==> src/rtl/seven_seg_capture.sv <==
// Recovers hex digits from a scanned 7-segment display; capture lands SETTLE_CYCLES+1 clocks after a new AN/seg value appears.
// No backpressure: the inputs are free-running, and the outputs are registered state that can be sampled at any time.
module seven_seg_capture #(
    parameter int SETTLE_CYCLES = 4
) (
    input  logic       Clk,
    input  logic       Reset,
    input  logic [3:0] AN,
    input  logic [6:0] seg,
    output logic [3:0] digit0,
    output logic [3:0] digit1,
    output logic [3:0] digit2,
    output logic [3:0] digit3,
    output logic [3:0] digit_valid,
    output logic       frame_valid,
    output logic       pattern_err,
    output logic       anode_err
);

    localparam logic [1:0] WAIT_CHANGE = 2'd0;
    localparam logic [1:0] SETTLE      = 2'd1;
    localparam logic [1:0] CAPTURED    = 2'd2;
    localparam logic [7:0] SETTLE_MAX  = 8'(SETTLE_CYCLES);

    logic [3:0] an_q, an_p;
    logic [6:0] seg_q, seg_p;
    logic [1:0] state;
    logic [7:0] stable_cnt;
    logic [3:0] mask, mask_next;
    logic       same, capture, an_legal, pat_legal, blank;
    logic [1:0] idx;
    logic [3:0] pat_hex;

    assign same    = (an_q == an_p) && (seg_q == seg_p);
    assign capture = (state == SETTLE) && same && (stable_cnt == SETTLE_MAX - 8'd1);
    assign blank   = (seg_q == 7'h7F);

    always_comb begin
        an_legal = 1'b1;
        idx      = 2'd0;
        case (an_q)
            4'b1110: idx = 2'd0;
            4'b1101: idx = 2'd1;
            4'b1011: idx = 2'd2;
            4'b0111: idx = 2'd3;
            default: an_legal = 1'b0;
        endcase
    end

    always_comb begin
        pat_legal = 1'b1;
        pat_hex   = 4'h0;
        case (seg_q)
            7'h40: pat_hex = 4'h0;
            7'h79: pat_hex = 4'h1;
            7'h24: pat_hex = 4'h2;
            7'h30: pat_hex = 4'h3;
            7'h19: pat_hex = 4'h4;
            7'h12: pat_hex = 4'h5;
            7'h02: pat_hex = 4'h6;
            7'h78: pat_hex = 4'h7;
            7'h00: pat_hex = 4'h8;
            7'h10: pat_hex = 4'h9;
            7'h08: pat_hex = 4'hA;
            7'h03: pat_hex = 4'hB;
            7'h46: pat_hex = 4'hC;
            7'h21: pat_hex = 4'hD;
            7'h06: pat_hex = 4'hE;
            7'h0E: pat_hex = 4'hF;
            default: pat_legal = 1'b0;
        endcase
    end

    // A full mask is cleared first, so a capture that coincides with the frame pulse still records its bit.
    always_comb begin
        mask_next = (mask == 4'hF) ? 4'h0 : mask;
        if (capture && an_legal)
            mask_next[idx] = 1'b1;
    end

    always_ff @(posedge Clk) begin
        if (Reset) begin
            an_q        <= 4'hF;
            an_p        <= 4'hF;
            seg_q       <= 7'h7F;
            seg_p       <= 7'h7F;
            state       <= WAIT_CHANGE;
            stable_cnt  <= 8'd0;
            mask        <= 4'h0;
            digit0      <= 4'h0;
            digit1      <= 4'h0;
            digit2      <= 4'h0;
            digit3      <= 4'h0;
            digit_valid <= 4'h0;
            frame_valid <= 1'b0;
            pattern_err <= 1'b0;
            anode_err   <= 1'b0;
        end else begin
            an_q        <= AN;
            seg_q       <= seg;
            an_p        <= an_q;
            seg_p       <= seg_q;
            mask        <= mask_next;
            frame_valid <= (mask == 4'hF);

            case (state)
                WAIT_CHANGE: begin
                    state      <= SETTLE;
                    stable_cnt <= 8'd1;
                end
                SETTLE: begin
                    if (!same) begin
                        stable_cnt <= 8'd1;
                    end else if (capture) begin
                        stable_cnt <= SETTLE_MAX;
                        state      <= CAPTURED;
                    end else if (stable_cnt != SETTLE_MAX) begin
                        stable_cnt <= stable_cnt + 8'd1;
                    end
                end
                CAPTURED: begin
                    if (!same) begin
                        state      <= SETTLE;
                        stable_cnt <= 8'd1;
                    end
                end
                default: begin
                    state      <= WAIT_CHANGE;
                    stable_cnt <= 8'd0;
                end
            endcase

            if (capture) begin
                if (!an_legal) begin
                    anode_err <= 1'b1;
                end else if (pat_legal) begin
                    digit_valid[idx] <= 1'b1;
                    case (idx)
                        2'd0: digit0 <= pat_hex;
                        2'd1: digit1 <= pat_hex;
                        2'd2: digit2 <= pat_hex;
                        default: digit3 <= pat_hex;
                    endcase
                end else begin
                    digit_valid[idx] <= 1'b0;
                    if (!blank)
                        pattern_err <= 1'b1;
                end
            end
        end
    end

endmodule

==> config.mk <==
export PLATFORM = asap7
export DESIGN_NAME = seven_seg_capture
export DESIGN_NICKNAME = d
export VERILOG_FILES = /design/src/rtl/seven_seg_capture.sv
export SDC_FILE = /design/constraint.sdc
export NUM_CORES = 1
export LEC_CHECK = 0
export ABC_AREA = 1
export BUFFER_PORTS_ARGS = -buffer_cell BUFx2_ASAP7_75t_R
export CAP_MARGIN = 20
export CORE_MARGIN = 2.5
export CORE_UTILIZATION = 30
export CORNER = BC
export CTS_BUF_LIST = BUFx4_ASAP7_75t_R BUFx8_ASAP7_75t_R BUFx16f_ASAP7_75t_R
export CTS_CLUSTER_DIAMETER = 40
export DETAILED_ROUTE_END_ITERATION = 12
export PLACE_DENSITY_LB_ADDON = 0.1
export SKIP_CTS_REPAIR_TIMING = 1
export SLEW_MARGIN = 20
export SYNTH_ARGS = -nofsm -noshare
export SYNTH_HDL_FRONTEND = slang
export SYNTH_SLANG_ARGS = --single-unit
export TNS_END_PERCENT = 20
==> constraint.sdc <==
# times in ps, capacitances in fF
create_clock -name Clk -period 440 [get_ports Clk]
set_input_delay 132 -clock Clk [delete_from_list [all_inputs] [get_ports Clk]]
set_output_delay 132 -clock Clk [all_outputs]
set_load 2 [all_outputs]
==> asap7_excerpts/config.mk <==
# Some lines of asap7/config.mk
# The design's config.mk overrides what is set with ?=.
export DONT_USE_CELLS          = *x1p*_ASAP7* *xp*_ASAP7*
export DONT_USE_CELLS          += SDF* ICG*
export MIN_ROUTING_LAYER       ?= M2
export MIN_CLK_ROUTING_LAYER   ?= M4
export MAX_ROUTING_LAYER       ?= M7
==> asap7_excerpts/tech.lef <==
# Some lines of asap7/lef/asap7_tech_1x_201209.lef
LAYER M1
  TYPE ROUTING ;
  DIRECTION VERTICAL ;
  PITCH 0.036 ;
  WIDTH 0.018 ;
END M1
LAYER M2
  TYPE ROUTING ;
  DIRECTION HORIZONTAL ;
  WIDTH 0.018 ;
  PITCH 0.045 0.036 ;
END M2
LAYER M3
  TYPE ROUTING ;
  DIRECTION VERTICAL ;
  PITCH 0.036 ;
  WIDTH 0.018 ;
END M3
LAYER M4
  TYPE ROUTING ;
  DIRECTION HORIZONTAL ;
  PITCH 0.048 ;
  WIDTH 0.024 ;
END M4
LAYER M5
  TYPE ROUTING ;
  DIRECTION VERTICAL ;
  PITCH 0.048 ;
  WIDTH 0.024 ;
END M5
LAYER M6
  TYPE ROUTING ;
  DIRECTION HORIZONTAL ;
  PITCH 0.064 ;
  WIDTH 0.032 ;
END M6
LAYER M7
  TYPE ROUTING ;
  DIRECTION VERTICAL ;
  PITCH 0.064 ;
  WIDTH 0.032 ;
  TYPE ROUTING ;
  DIRECTION VERTICAL ;
END M7
# Some lines of asap7/lef/asap7sc7p5t_28_R_1x_220121a.lef
SITE asap7sc7p5t
  CLASS CORE ;
  SIZE 0.054 BY 0.270 ;
END asap7sc7p5t
==> asap7_excerpts/setRC.tcl <==
# Some lines of asap7/setRC.tcl
# Resistance in kohm and capacitance in fF, per um of wire. Final timing uses extracted values instead.
set_layer_rc -layer M2 -resistance 4.62311E-02 -capacitance 1.84542E-01
set_layer_rc -layer M3 -resistance 3.63251E-02 -capacitance 1.53955E-01
set_layer_rc -layer M4 -resistance 2.03083E-02 -capacitance 1.89434E-01
set_layer_rc -layer M5 -resistance 1.93005E-02 -capacitance 1.71593E-01
set_layer_rc -layer M6 -resistance 1.18619E-02 -capacitance 1.76146E-01
set_layer_rc -layer M7 -resistance 1.25311E-02 -capacitance 1.47030E-01
set_wire_rc -signal -resistance 3.23151E-02 -capacitance 1.73323E-01
set_wire_rc -clock -resistance 5.13971E-02 -capacitance 1.44549E-01
==> asap7_excerpts/cells.lib <==
/* Parts of the Liberty data used for synthesis and timing (excerpt, values as in the source).
   Cells: for some kinds of gate, the type with the most total area after synthesis (run 1). It also
   covers part of the worst setup path after synthesis (run 1). Delay tables are given for some arcs
   of that path. Units and nominal conditions, the same in each file, are given once. Other cells,
   attributes and tables are omitted. */
/* asap7/lib/NLDM/asap7sc7p5t_INVBUF_RVT_FF_nldm_220122.lib.gz */
library (asap7sc7p5t_INVBUF_RVT_FF_nldm_211120) {
  delay_model : table_lookup;
  capacitive_load_unit (1,ff);
  leakage_power_unit : "1pW";
  time_unit : "1ps";
  voltage_unit : "1V";
  nom_temperature : 0;
  nom_voltage : 0.77;
  operating_conditions (PVT_0P77V_0C) {
    process : 1;
    temperature : 0;
    voltage : 0.77;
  }
  cell (INVx1_ASAP7_75t_R) {
    area : 0.04374;
    leakage_power () {
      value : 32.6162;
    }
    pin (Y) {
      direction : output;
      function : "!A";
    }
    pin (A) {
      direction : input;
      capacitance : 0.683716;
      rise_capacitance : 0.683678;
      fall_capacitance : 0.683716;
    }
  }
}
/* asap7/lib/NLDM/asap7sc7p5t_SIMPLE_RVT_FF_nldm_211120.lib.gz */
library (asap7sc7p5t_SIMPLE_RVT_FF_nldm_250407) {
  lu_table_template (delay_template_7x7) {
    variable_1 : input_net_transition;
    variable_2 : total_output_net_capacitance;
  }
  cell (NAND2x1_ASAP7_75t_R) {
    area : 0.08748;
    cell_leakage_power : 73.0228;
    leakage_power () {
      value : 73.0228;
    }
    pin (Y) {
      direction : output;
      function : "(!A) + (!B)";
    }
    pin (A) {
      direction : input;
      capacitance : 1.07898;
      rise_capacitance : 1.07898;
      fall_capacitance : 1.04531;
    }
    pin (B) {
      direction : input;
      capacitance : 1.08055;
      rise_capacitance : 1.07894;
      fall_capacitance : 1.08055;
    }
  }
  cell (NAND2x2_ASAP7_75t_R) {
    area : 0.1458;
    pin (Y) {
      direction : output;
      function : "(!A) + (!B)";
      timing () {
        related_pin : "B";
        timing_sense : negative_unate;
        timing_type : combinational;
        cell_rise (delay_template_7x7) {
          index_1 ("5, 10, 20, 40, 80, 160, 320");
          index_2 ("1.44, 2.88, 5.76, 11.52, 23.04, 46.08, 92.16");
          values ( \
            "6.34255, 8.44249, 12.4331, 20.1678, 35.4578, 65.9191, 126.773", \
            "7.92297, 10.0419, 14.0515, 21.8378, 37.182, 67.673, 128.519", \
            "10.1703, 12.9648, 17.418, 25.23, 40.6147, 71.1516, 132.055", \
            "13.4707, 17.103, 22.9483, 32.1045, 47.5638, 78.1597, 139.102", \
            "18.4065, 23.1983, 30.8732, 42.9056, 61.3501, 92.3147, 153.208", \
            "26.0384, 32.2279, 42.4121, 58.3301, 82.613, 119.963, 181.664", \
            "38.362, 46.5426, 59.8287, 80.7345, 113.105, 162.384, 237.035" \
          );
        }
      }
    }
    pin (A) {
      direction : input;
      capacitance : 2.09909;
      rise_capacitance : 2.09909;
      fall_capacitance : 2.03619;
    }
    pin (B) {
      direction : input;
      capacitance : 2.22176;
      rise_capacitance : 2.21795;
      fall_capacitance : 2.22176;
    }
  }
  cell (NOR2x1_ASAP7_75t_R) {
    area : 0.08748;
    cell_leakage_power : 45.8729;
    leakage_power () {
      value : 45.8729;
    }
    pin (Y) {
      direction : output;
      function : "(!A * !B)";
    }
    pin (A) {
      direction : input;
      capacitance : 1.08944;
      rise_capacitance : 1.05275;
      fall_capacitance : 1.08944;
    }
    pin (B) {
      direction : input;
      capacitance : 1.10419;
      rise_capacitance : 1.10419;
      fall_capacitance : 1.10223;
    }
  }
}
/* asap7/lib/NLDM/asap7sc7p5t_SEQ_RVT_FF_nldm_220123.lib */
library (asap7sc7p5t_SEQ_RVT_FF_nldm_220123) {
  lu_table_template (delay_template_7x7) {
    variable_1 : input_net_transition;
    variable_2 : total_output_net_capacitance;
  }
  cell (DFFHQNx1_ASAP7_75t_R) {
    area : 0.2916;
    leakage_power () {
      value : 150.698;
    }
    pin (QN) {
      direction : output;
      function : "IQN";
      timing () {
        related_pin : "CLK";
        timing_sense : non_unate;
        timing_type : rising_edge;
        cell_rise (delay_template_7x7) {
          index_1 ("5, 10, 20, 40, 80, 160, 320");
          index_2 ("0.72, 1.44, 2.88, 5.76, 11.52, 23.04, 46.08");
          values ( \
            "33.7549, 37.0862, 42.5329, 51.6495, 67.6078, 98.0141, 158.312", \
            "35.3278, 38.6193, 44.0722, 53.2093, 69.1807, 99.5755, 159.863", \
            "37.8917, 41.225, 46.6707, 55.7888, 71.7458, 102.15, 162.447", \
            "41.5975, 44.9369, 50.3807, 59.4977, 75.4545, 105.863, 166.15", \
            "46.4214, 49.7606, 55.2055, 64.3239, 80.2705, 110.691, 170.977", \
            "52.6827, 56.0193, 61.4665, 70.5944, 86.5556, 116.977, 177.287", \
            "60.1412, 63.481, 68.9239, 78.0464, 94.0076, 124.42, 184.711" \
          );
        }
      }
    }
    pin (CLK) {
      direction : input;
      capacitance : 0.52201;
      rise_capacitance : 0.517449;
      fall_capacitance : 0.52201;
    }
    pin (D) {
      direction : input;
      capacitance : 0.62135;
      rise_capacitance : 0.62135;
      fall_capacitance : 0.619256;
    }
    ff (IQN,IQNN) {
      clocked_on : "CLK";
      next_state : "!D";
    }
  }
}
Yosys cells after proc, flatten, opt, wreduce, memory -nomap -nowiden
Index checks and enable logic that the tools add are counted.
{"block": "totals", "ff_bits": 59, "in_bits": 13, "out_inout_bits": 23}
{"block": "op_classes", "add_sub_neg": 1, "n_bitwise": 8, "eq_ne": 33, "n_reduce_logical": 20, "n_lt_le_gt_ge": 2, "muxes": 18}
{"cell": "case mux 4 bit (15 select lines)", "n": 1}
{"cell": "== test 7 bit (second input constant)", "n": 5}
{"cell": "two-way mux 8 bit", "n": 4}
{"cell": "case mux 8 bit (3 select lines)", "n": 1}
{"cell": "== test 7 x 5 -> 1 bit (second input constant)", "n": 3}
{"cell": "== test 7 x 6 -> 1 bit (second input constant)", "n": 3}
{"cell": "AND reduction 4 bit", "n": 5}
{"cell": "== test 4 bit (second input constant)", "n": 4}
{"cell": "OR reduction 16 bit", "n": 1}
{"cell": "== test 7 x 2 -> 1 bit (second input constant)", "n": 2}
{"cell": "== test 7 x 4 -> 1 bit (second input constant)", "n": 2}
{"cell": "two-way mux 4 bit", "n": 3}
{"cell": "case mux 2 bit (3 select lines)", "n": 2}
{"cell": "adder 8 x 1 -> 8 bit (second input constant)", "n": 1}
{"cell": "== test 8 x 2 -> 1 bit (second input constant)", "n": 1}
{"cell": "!= test 8 x 3 -> 1 bit (second input constant)", "n": 1}
{"cell": "bitwise OR 4 bit", "n": 2}
{"cell": "== test 7 x 3 -> 1 bit (second input constant)", "n": 1}
{"cell": "== test 7 bit", "n": 1}
{"cell": "zero test 7 bit", "n": 1}
{"cell": "two-way mux 2 bit", "n": 3}
{"cell": "!= test 2 bit (second input constant)", "n": 3}
{"cell": "AND reduction 2 bit", "n": 3}
{"cell": "logical AND 1 bit", "n": 5}
{"cell": "16 further kinds", "n": 24}

Longest topological paths before layout
Gate-level depths: netlist (run 1).
{"block": "depth", "depth_word": 9, "ltp_mapped": 11}

Worst setup path before layout (run 1)
OpenSTA, ideal clock, no wires.
{"block": "synth_timing", "path_type": "reg2reg", "from": "register seg_q[3]", "to": "register digit3[0]", "path_slack_ps": 220.4, "path_buffers": 0, "arrival_ps": 204.2, "required_ps": 424.6, "path_stages_with_launch": 9, "path_cell_list": "DFFHQNx1 > INVx1 > OR5x1 > NAND2x2 > NOR2x2 > NAND3x2 > NAND2x2 > AND2x4 > NOR2x2"}
{"block": "synth_between", "elab_chain_cells": 5, "elab_cells_between_ends": 24, "cone_classes": "eq/ne: 16; mux: 2; reduce/logical: 6"}
{"element": "start, declared", "line": "26", "source": "logic [6:0] seg_q, seg_p;"}
{"element": "start signal, assigned", "line": "100", "source": "seg_q <= seg;"}
{"element": "parallel branches: the longest is 5 deep, another holds OR reduction 16 bit"}
{"element": "end signal, assigned", "line": "142", "source": "default: digit3 <= pat_hex;"}
{"element": "end, declared", "line": "13", "source": "output logic [3:0] digit3,"}
Parallel ways; which one is timed is not known.
A chain may end at the register's enable or synchronous reset.

Final worst setup path (run 1)
{"block": "layout_timing", "from": "register seg_q[1]", "to": "register stable_cnt[4]"}
{"block": "layout_between", "elab_chain_cells": 7, "elab_cells_between_ends": 10, "cone_classes": "eq/ne: 3; mux: 3; reduce/logical: 4"}
{"element": "== test 7 bit *", "line": "34", "source": "assign same = (an_q == an_p) && (seg_q == seg_p);"}
{"element": "logical AND 1 bit *", "line": "34"}
{"element": "logical AND 1 bit (2 in series)", "line": "35", "source": "assign capture = (state == SETTLE) && same && (stable_cnt == SETTLE_MAX - 8'd1);"}
{"element": "two-way mux 8 bit", "line": "114", "source": "end else if (capture) begin"}
{"element": "two-way mux 8 bit", "line": "112", "source": "if (!same) begin"}
{"element": "case mux 8 bit (3 select lines)", "line": "106", "source": "case (state)"}
{"element": "end signal, assigned", "line": "118", "source": "stable_cnt <= stable_cnt + 8'd1;"}
{"element": "end, declared", "line": "28", "source": "logic [7:0] stable_cnt;"}
Every way passes the cells marked *; elsewhere a longest branch is shown, timed or not.

Cells and area after synthesis (run 1), for the excerpt's cell types
{"cell_type": "DFFHQNx1", "n": 59, "total_area_um2": 17.204}
{"cell_type": "NAND2x1", "n": 38, "total_area_um2": 3.324}
{"cell_type": "NOR2x1", "n": 26, "total_area_um2": 2.274}
{"cell_type": "INVx1", "n": 51, "total_area_um2": 2.231}
{"cell_type": "NAND2x2", "n": 9, "total_area_um2": 1.312}
{"cell_type": "types not in the excerpt (34)", "n": 181, "total_area_um2": 22.555}
{"cell_type": "all cells", "n": 364, "total_area_um2": 48.901}

Worst setup path after synthesis (run 1), arc by arc
OpenSTA, ideal clock, no wires.
{"block": "synth_path_start", "path_type": "reg2reg", "launch_clock_arrival_ps": 0.0}
{"cell_type": "DFFHQNx1", "pins": "CLK to QN", "edge_in_out": "rise to rise", "in_slew_ps": 0.0, "load_cap_fF": 5.13, "cell_delay_ps": 48.1, "t_out_ps": 48.1}
{"cell_type": "INVx1", "pins": "A to Y", "edge_in_out": "rise to fall", "in_slew_ps": 38.4, "load_cap_fF": 3.31, "cell_delay_ps": 19.6, "t_out_ps": 67.7}
{"cell_type": "OR5x1", "pins": "E to Y", "edge_in_out": "fall to fall", "in_slew_ps": 24.6, "load_cap_fF": 2.22, "cell_delay_ps": 40.3, "t_out_ps": 108.0}
{"cell_type": "NAND2x2", "pins": "B to Y", "edge_in_out": "fall to rise", "in_slew_ps": 19.3, "load_cap_fF": 2.23, "cell_delay_ps": 11.5, "t_out_ps": 119.5}
{"cell_type": "NOR2x2", "pins": "B to Y", "edge_in_out": "rise to fall", "in_slew_ps": 14.2, "load_cap_fF": 6.76, "cell_delay_ps": 15.2, "t_out_ps": 134.7}
{"cell_type": "NAND3x2", "pins": "A to Y", "edge_in_out": "fall to rise", "in_slew_ps": 23.5, "load_cap_fF": 8.58, "cell_delay_ps": 23.5, "t_out_ps": 158.3}
{"cell_type": "NAND2x2", "pins": "B to Y", "edge_in_out": "rise to fall", "in_slew_ps": 36.8, "load_cap_fF": 7.63, "cell_delay_ps": 19.5, "t_out_ps": 177.8}
{"cell_type": "AND2x4", "pins": "A to Y", "edge_in_out": "fall to fall", "in_slew_ps": 26.4, "load_cap_fF": 2.11, "cell_delay_ps": 20.3, "t_out_ps": 198.1}
{"cell_type": "NOR2x2", "pins": "A to Y", "edge_in_out": "fall to rise", "in_slew_ps": 6.7, "load_cap_fF": 0.62, "cell_delay_ps": 6.1, "t_out_ps": 204.2}
{"block": "synth_capture", "arrival_ps": 204.2, "required_ps": 424.6, "path_slack_ps": 220.4}

==> results of run 1 <==
[logic make-up after synthesis]
kind of cell	count (synthesis)	share of synthesized area [%]
AND/OR/NAND/NOR	167	38.4
buffers and inverters	71	9.06
flip-flops	59	35.2
AO/OA/AOI/OAI	55	13.2
XOR/XNOR	12	4.14
[power breakdown]
group / switching [mW] / leakage (nW) / internal, mW
Combinational: 0.0230 / 24.7 / 0.0161
Sequential: 0.00681 / 9.06 / 0.205
Clock: 0.0686 / 1.07 / 0.0743
[cells in the final DEF, fill, tap and decap left out, drive strengths merged]
master / netlist / layout
AND2: 23 / 23
AND3: 18 / 18
AND4: 4 / 4
AO21: 6 / 6
AOI21: 13 / 13
AOI211: 5 / 5
AOI22: 2 / 2
BUF: 15 / 49
DFFHQN: 59 / 59
INV: 56 / 56
NAND2: 47 / 47
NAND3: 15 / 15
NOR2: 40 / 40
NOR3: 3 / 3
OA21: 10 / 10
OA211: 1 / 1
OAI21: 17 / 17
OAI22: 1 / 1
OR2: 11 / 11
OR3: 1 / 1
OR4: 3 / 3
OR5: 2 / 2
XNOR2: 3 / 3
XOR2: 9 / 9
[metal layers]
metal / routed length (um) / vias to the layer above
M6: 0 / 0
M7: 0 / -
M1: - / 1191
M5: 34 / 0
M2: 384 / 1486
M4: 53 / 36
M3: 387 / 77
[worst min-delay path by stage]
| stage | startpoint | to | slack (ps) |
|---|---|---|---|
| after floorplan | pattern_err | pattern_err | 35 |
| after global placement | pattern_err | pattern_err | 40 |
| after detailed placement | pattern_err | pattern_err | 40 |
| after CTS | pattern_err | pattern_err | 40 |
| after global routing | pattern_err | pattern_err | 42 |
| final | pattern_err | pattern_err | 40 |
[final cells by class]
type	instances	area (um2)
timing repair buffer	37	2.73
sequential	59	17.2
tap	92	2.68
clock buffer	12	1.37
multi-input combinational	234	27.3
fill	742	104
inverter	56	2.60
[metrics by stage]
step                      utilization [%]  cell area, um2  std cells
after floorplan                         -            48.9        364
after global placement               33.3            52.5        478
after detailed placement             33.3            52.5        478
after CTS                            34.2            53.8        490
after global routing                 34.2            53.8        490
final                                34.2            53.8        490
==> results.yml, run 1 <==
outcome:
  outcome: "finished, final reports clean"
power:
  p_per_area_mw_per_mm2: 7310
  peakVddDrop_v: 0.00143
  p_leak_nw: 34.8
  power.total_mw: 0.394
clock_tree:
  cts_root_buffer: "BUFx4"
  path_clk_slew_ps: 14
  clk_path_buf_depth: 2
  htreeDepth: 3
  cts_inserted_buffers: 9
  clk_latency_ps: 46
  cts_tree: "done"
  clock-sinks: 59
synthesis:
  synth-async-reset-ratio_pct: 0
  synthDominantCellAreaShare_pct: 35.2
  ys.flop_type: "DFFHQNx1"
  avgSynthCellArea_um2: 0.134
  yosysWarnings: 1
  yosysMostFrequentCell: "DFFHQNx1"
  yosysSeqAreaShare_pct: 35.2
  yosysTopAreaCell: "DFFHQNx1"
  syn-num-nets: 377
  netlist_top_cells_area: "DFFHQNx1, NAND2x1, NOR2x1"
  syn-cell-area_um2: 48.9
  synth_top_cells_by_count: "DFFHQNx1, INVx1, NAND2x1, NOR2x1, OAI21x1"
  yosys.cell_types.count: 39
  synth_seq_cells: 59
  synth_cells: 364
die:
  core-area_um2: 158
  row_count: 46
  die_area_um2: 316
  chipHeight_um: 17.8
  die_w_um: 17.8
  initial_core_util_pct: 31.0
  ios: 36
sta:
  setup_viol: 0
  finalMaxSlewViolations: 0
  max_freq_ghz: 3.91
  setup_tns_ps: 0
  finalCritPeriodShare_pct: 58.1
  fin_crit_ps: 256
  rsz0062_at_grt: "false"
  relSlewSlack_pct: 52.1
  tightest_slew_ps: 153
  finalClockSkew_ps: 2.33
  setup_ws_ps: 184
  hold_violations: 0
  fin_hold_ws_ps: 39.8
final_layout:
  largest_registers: "stable_cnt: 8 flops, seg_p: 7 flops, seg_q: 7 flops"
  regMostFlops: "stable_cnt"
  largest_reg_flops: 8
  syn2layout_area_growth_pct: 10.1
  num-nets-final: 410
  diodes: 0
  drive_gt1_share_pct: 34.4
route:
  drt_iter0_drc: 70
  route.detailed.drc: 0
  final_antenna_net_count: 0
  post_drt_wl_per_cell_um: 1.76
  firstDrtPassIters: 2
  routed_wl_um: 860
  via_per_inst: 5.69
  num_vias: 2790
setup_path:
  rr_worst_depth: 10
  timing.rr.end: "stable_cnt[4]"
  crit_path_max_fanout: 13
  start_kind: "flip-flop"
  cp-startpoint: "seg_q[1]"
  critPathBufInv: 2
  r2r_slack_ps: 184
  r2r_start: "seg_q[1]"
  cp-end-kind: "flip-flop"
  cp.required_ps: 473
  max_stage_delay_ps: 62
  worst-path-stages: 10
  critPathTopFamily: "simple AND/OR/NAND/NOR gates"
  path_cells: "XOR2x1, NOR2x1, NAND2x2, INVx1, NAND2x2, AOI21x1, INVx2, NAND2x1, NAND2x1, AOI211x1"
  crit_slowest_cell: "DFFHQNx1"
  endpoint: "stable_cnt[4]"
  arrival_ps: 289
  crit_type: "flip-flop to flip-flop"
global_routing:
  grt_max_degree: 29
  grt_use_m2_pct: 7.76
  grt_pass1_vias: 2592
  use_m3_pct: 6.15
  grt_overflow: 0
  globalRoutem4Util_pct: 1.59
  track_usage_pct: 3.47
  grt_pass1_wl_mm: 1.37
  top_usage_layer: "M2"
hold_path:
  hold_depth: 1
  holdCritPathClass: "flip-flop to flip-flop"
place:
  hpwl_um: 659
  dp_slack_ps: 165
  port_buffers: 35
  gp_congestion: 0.496
run:
  drv_cap: 0
Power figures use the tool's default switching activity.
==> run 2: changes to the inputs <==
==> constraint.sdc (replaced) <==
# times in ps, capacitances in fF
create_clock -name Clk -period 270 [get_ports Clk]
set_input_delay 81 -clock Clk [delete_from_list [all_inputs] [get_ports Clk]]
set_output_delay 81 -clock Clk [all_outputs]
set_load 2 [all_outputs]
==> run 2 against run 1 <==
Effect of this change:
- global-route usage barely moved
- worst hold slack got worse by 3.0 ps
- non-clock buffer count rose by 3
- first-iteration DRC count fell by 56%
- core utilization rose by 0.30 points
- largest cell class unchanged
==> results.yml, run 2 (synthesis gave the netlist of run 1 again) <==
final_layout:
  diodes: 0
  layout_common_cells: "DFFHQNx1, INVx1, NAND2x1, BUFx2, NOR2x1"
  largest_registers: "stable_cnt: 8 flops, seg_p: 7 flops, seg_q: 7 flops"
  instances_no_fill: 495
  syn2layout_area_growth_pct: 11.1
  regMostFlops: "stable_cnt"
  largest_reg_flops: 8
  num-nets-final: 413
  mostFrequentLayoutCell: "DFFHQNx1"
  drive_gt1_share_pct: 35.2
route:
  drt_iter0_drc: 31
  firstDrtPassIters: 4
  route.detailed.drc: 0
  num_vias: 2702
  final_antenna_net_count: 0
  post_drt_wl_per_cell_um: 1.70
  routed_wl_um: 843
  via_per_inst: 5.46
setup_path:
  rr_worst_depth: 9
  cp-end-kind: "flip-flop"
  crit_type: "flip-flop to flip-flop"
  crit_slowest_cell: "DFFHQNx1"
  cp.required_ps: 304
  r2r_start: "seg_q[6]"
  arrival_ps: 281
  r2r_slack_ps: 23
  critPathTopFamily: "simple AND/OR/NAND/NOR gates"
  crit_top_cell: "NOR2x2"
  path_cells: "AND3x4, NAND3x1, NAND3x2, NOR2x2, INVx6, NOR2x2, NOR2x2, NAND2x1, AOI21x1"
  critPathBufInv: 1
  timing.rr.end: "digit2[0]"
  max_stage_delay_ps: 63
  crit_path_max_fanout: 14
  start_kind: "flip-flop"
sta:
  relSlewSlack_pct: 72.6
  tightest_slew_ps: 87.5
  max_freq_ghz: 4.06
  setup_tns_ps: 0
  finalCritPeriodShare_pct: 91.3
  setup_ws_ps: 23.5
  finalMaxSlewViolations: 0
  rsz0062_at_grt: "false"
  setup_viol: 0
  fin_crit_ps: 247
  hold_violations: 0
  finalClockSkew_ps: 3.10
die:
  initial_core_util_pct: 31.0
  chipHeight_um: 17.8
  row_count: 46
  die_w_um: 17.8
  core-area_um2: 158
  die_area_um2: 316
  ios: 36
hold_path:
  holdPathEnd: "pattern_err"
  holdCritPathClass: "flip-flop to flip-flop"
  hold_start: "pattern_err"
  hold_depth: 1
power:
  combPwrFrac_pct: 9.7
  power_switching_share_pct: 25.5
  power_frac_seq_pct: 52.2
  p_switching_mw: 0.168
  power.share.clock_pct: 38.1
  p_leak_nw: 35.3
  p_per_area_mw_per_mm2: 12100
  peakVddDrop_v: 0.00233
  p_int_mw: 0.491
clock_tree:
  clock-sinks: 59
  clk_path_buf_depth: 2
  cts_root_buffer: "BUFx4"
  clk_latency_ps: 47
  htreeDepth: 3
  cts_inserted_buffers: 9
  path_clk_slew_ps: 15
  cts_tree: "done"
global_routing:
  grt_pass1_wl_mm: 1.38
  grt_max_degree: 29
  grt_overflow: 0
  top_usage_layer: "M2"
  track_usage_pct: 3.48
  grt_pass1_vias: 2623
  globalRoutem4Util_pct: 1.68
  grt_use_m2_pct: 7.85
  use_m3_pct: 6.04
place:
  dp_slack_ps: 25.5
  gp_congestion: 0.495
  hpwl_um: 666
  port_buffers: 35
  dp.cells: 481
run:
  drv_cap: 0
outcome:
  outcome: "finished, final reports clean"
## run 2: cell types whose count changed in the layout (fill, tap and decap cells not counted)
cell	before	now
BUFx3	2	5
INVx2	3	4
BUFx8	2	3
INVx3	1	2
BUFx4	10	9
## run 2: worst reg2reg max path: stages (launching register included)
cell	delay (ps)
DFFHQNx1	63
AND3x4	34
NAND3x1	18
NAND3x2	21
NOR2x2	19
INVx6	12
NOR2x2	30
NOR2x2	19
NAND2x1	10
AOI21x1	9
## run 2: power by group through the flow
stage               clock network (mW)  logic (mW)  registers (mW)
floorplan                            0      0.0671           0.350
global placement                     0      0.0645           0.355
detailed placement                   0      0.0647           0.355
CTS                              0.258      0.0648           0.344
global route                     0.268      0.0674           0.345
finish                           0.251      0.0638           0.344
## run 2: cell type report
type	count	area, um2
Clock buffer	12	1.44
Clock inverter	2	0.131
Fill cell	768	103
Inverter	56	2.60
Multi-Input combinational cell	234	27.3
Sequential cell	59	17.2
Tap cell	92	2.68
Timing Repair Buffer	40	2.99
## run 2: worst max path at each step
stage / startpoint / end / cells past startpoint
after floorplan: seg_q[3] / digit3[0] / 8
after global routing: seg_q[3] / digit2[0] / 9
after global placement: seg_q[6] / digit2[0] / 9
after detailed placement: seg_q[6] / digit2[2] / 9
after CTS: seg_q[6] / digit2[2] / 9
final: seg_q[6] / digit2[0] / 9
## run 2: per-stage QoR
stage,cell area [um2],power [mW],utilization (%),hold WS [ps]
finish,54.3,0.659,34.5,36.8
global route,54.3,0.680,34.5,38.2
CTS,54.3,0.667,34.5,37.1
detailed placement,52.7,0.420,33.5,36.8
global placement,52.7,0.420,33.5,36.9
floorplan,48.9,0.417,-,35.4
## run 2: routing by layer
metal / wire (um) / share of wire [%]
M6: 0 / 0
M5: 32 / 3.8
M4: 52 / 6.2
M7: 0 / 0
M2: 384 / 46
M3: 375 / 44
==> run 3: changes to the inputs <==
--- a/config.mk
+++ b/config.mk
@@ -5,7 +5,6 @@
 export SDC_FILE = /design/constraint.sdc
 export NUM_CORES = 1
 export LEC_CHECK = 0
-export ABC_AREA = 1
 export BUFFER_PORTS_ARGS = -buffer_cell BUFx2_ASAP7_75t_R
 export CAP_MARGIN = 20
 export CORE_MARGIN = 2.5
@@ -13,6 +12,7 @@
 export CORNER = BC
 export CTS_BUF_LIST = BUFx4_ASAP7_75t_R BUFx8_ASAP7_75t_R BUFx16f_ASAP7_75t_R
 export CTS_CLUSTER_DIAMETER = 40
+export CTS_CLUSTER_SIZE = 25
 export DETAILED_ROUTE_END_ITERATION = 12
 export PLACE_DENSITY_LB_ADDON = 0.1
 export SKIP_CTS_REPAIR_TIMING = 1
==> run 3 against run 2 <==
Effect of this change:
- die area shrank 3.9%
- via count grew 12%
- clock skew shrank 0.47 ps
- final area shrank 4.5%
- core utilization grew 0.078 points
- largest power group unchanged
- total power grew 0.38%
- sequential share of layout area grew 1.5 points
==> results.yml, run 3 <==
outcome:
  outcome: "finished, final reports clean"
sta:
  tightest_slew_ps: 96.5
  setup_viol: 0
  setup_ws_ps: 35.8
  hold_violations: 0
  finalClockSkew_ps: 2.63
  relSlewSlack_pct: 69.8
  finalCritPeriodShare_pct: 86.8
  fin_hold_ws_ps: 37.2
  max_freq_ghz: 4.27
  setup_tns_ps: 0
  finalMaxSlewViolations: 0
  rsz0062_at_grt: "false"
  fin_crit_ps: 234
die:
  initial_core_util_pct: 30.8
  chipHeight_um: 17.4
  ios: 36
  core-area_um2: 150
  die_area_um2: 303
  die_w_um: 17.4
  row_count: 45
synthesis:
  yosysWarnings: 1
  netlist_top_cells_area: "DFFHQNx1, NOR2x1, INVx1"
  synth_top_cells_by_count: "DFFHQNx1, INVx1, NOR2x1, NAND2x1, OR2x2"
  syn-cell-area_um2: 46.3
  synth-async-reset-ratio_pct: 0
  yosys.cell_types.count: 38
  ys.flop_type: "DFFHQNx1"
  synthDominantCellAreaShare_pct: 37.2
  yosysTopAreaCell: "DFFHQNx1"
  avgSynthCellArea_um2: 0.127
  synth_cells: 363
  syn-num-nets: 376
  yosysMostFrequentCell: "DFFHQNx1"
  synth_seq_cells: 59
  yosysSeqAreaShare_pct: 37.2
final_layout:
  regMostFlops: "stable_cnt"
  num-nets-final: 410
  layout_common_cells: "DFFHQNx1, INVx1, BUFx2, NOR2x1, NAND2x1"
  instances_no_fill: 491
  drive_gt1_share_pct: 39.9
  largest_registers: "stable_cnt: 8 flops, seg_p: 7 flops, seg_q: 7 flops"
  largest_reg_flops: 8
  diodes: 0
  fin_util_pct: 34.5
  design_area_um2: 51.9
  mostFrequentLayoutCell: "DFFHQNx1"
  syn2layout_area_growth_pct: 12.1
route:
  routed_wl_um: 929
  firstDrtPassIters: 3
  drt_iter0_drc: 58
  via_per_inst: 6.15
  route.detailed.drc: 0
  post_drt_wl_per_cell_um: 1.89
  num_vias: 3022
  final_antenna_net_count: 0
global_routing:
  track_usage_pct: 3.79
  grt_use_m2_pct: 8.88
  grt_pass1_wl_mm: 1.44
  use_m3_pct: 6.48
  grt_pass1_vias: 2832
  top_usage_layer: "M2"
  grt_overflow: 0
  grt_max_degree: 37
  globalRoutem4Util_pct: 1.83
place:
  dp.cells: 476
  postPlaceCellArea_um2: 50.2
  hpwl_um: 700
  dp_slack_ps: 35.7
  port_buffers: 35
  gp_congestion: 0.512
setup_path:
  cp-startpoint: "seg_q[4]"
  max_stage_delay_ps: 63
  arrival_ps: 267
  r2r_start: "seg_q[4]"
  cp-end-kind: "flip-flop"
  start_kind: "flip-flop"
  crit_slowest_cell: "DFFHQNx1"
  crit_path_max_fanout: 9
  cp.required_ps: 303
  path_cells: "NOR2x1, AND4x1, AO221x1, OR3x2, OR4x1, AOI21x1"
  crit_type: "flip-flop to flip-flop"
clock_tree:
  clk_latency_ps: 46
  cts_inserted_buffers: 9
  path_clk_slew_ps: 14
  cts_root_buffer: "BUFx4"
  clock-sinks: 59
  htreeDepth: 3
  clk_path_buf_depth: 2
  cts_tree: "done"
hold_path:
  hold_start: "pattern_err"
  holdCritPathClass: "flip-flop to flip-flop"
power:
  power.total_mw: 0.662
  peakVddDrop_v: 0.00237
  p_int_mw: 0.500
  p_switching_mw: 0.162
  power_frac_seq_pct: 51.5
  power.share.clock_pct: 39.4
  power_switching_share_pct: 24.4
  combPwrFrac_pct: 9.1
  p_per_area_mw_per_mm2: 12800
  p_leak_nw: 33.9
run:
  drv_cap: 0
## run 3: changes by cell type in the layout (fill, tap and decap cells not counted), sizes merged, moves of 9 or more
| cell | change |
|---|---|
| AO21 | +19 |
| AND2 | -9 |
| AND5 | +11 |
| OA211 | +12 |
| OAI21 | -15 |
| NAND2 | -26 |
| NAND3 | -14 |
## run 3: cell families (layout without fill, tap and decap cells)
family / Yosys count / after routing / synth area share [%]
simple gates: 144 / 144 / 30.9
compound gates: 74 / 74 / 18.1
buf+inv: 74 / 112 / 9.55
flops: 59 / 59 / 37.2
xor+xnor: 12 / 12 / 4.32
## run 3: power by group through the flow
stage               logic [mW]  registers [mW]  clock network, mW
CTS                     0.0605           0.341              0.266
detailed placement      0.0604           0.352                  0
global route            0.0631           0.341              0.277
global placement        0.0608           0.352                  0
finish                  0.0599           0.341              0.261
floorplan               0.0581           0.348                  0
## run 3: routing by layer
metal	share of wire (%)	wire [um]	vias to the layer above
M3	44	407	101
M2	45	422	1611
M4	7.3	68	25
M7	0	0	-
M5	3.3	31	0
M1	-	-	1285
M6	0	0	0
## run 3: final timing paths
path | to | slack (ps) | depth (start not counted)
setup reg to reg | pattern_err | 36 | 6
hold / removal | pattern_err | 37 | 1
hold reg to reg | pattern_err | 37 | 1
setup / recovery | pattern_err | 36 | 6
## run 3: critical path, delay by kind of cell (launching register included)
kind / cells / cell delay (ps)
and+or+nand+nor: 4 / 115
DFF: 1 / 63
AOI/OAI and AO/OA: 2 / 40
## run 3: layout make-up
cell class | instances | area [um2]
fill | 738 | 98.4
multi-input combinational | 230 | 24.7
sequential | 59 | 17.2
timing repair buffer | 46 | 3.51
tap | 90 | 2.62
inverter | 51 | 2.23
clock buffer | 13 | 1.55
clock inverter | 2 | 0.117
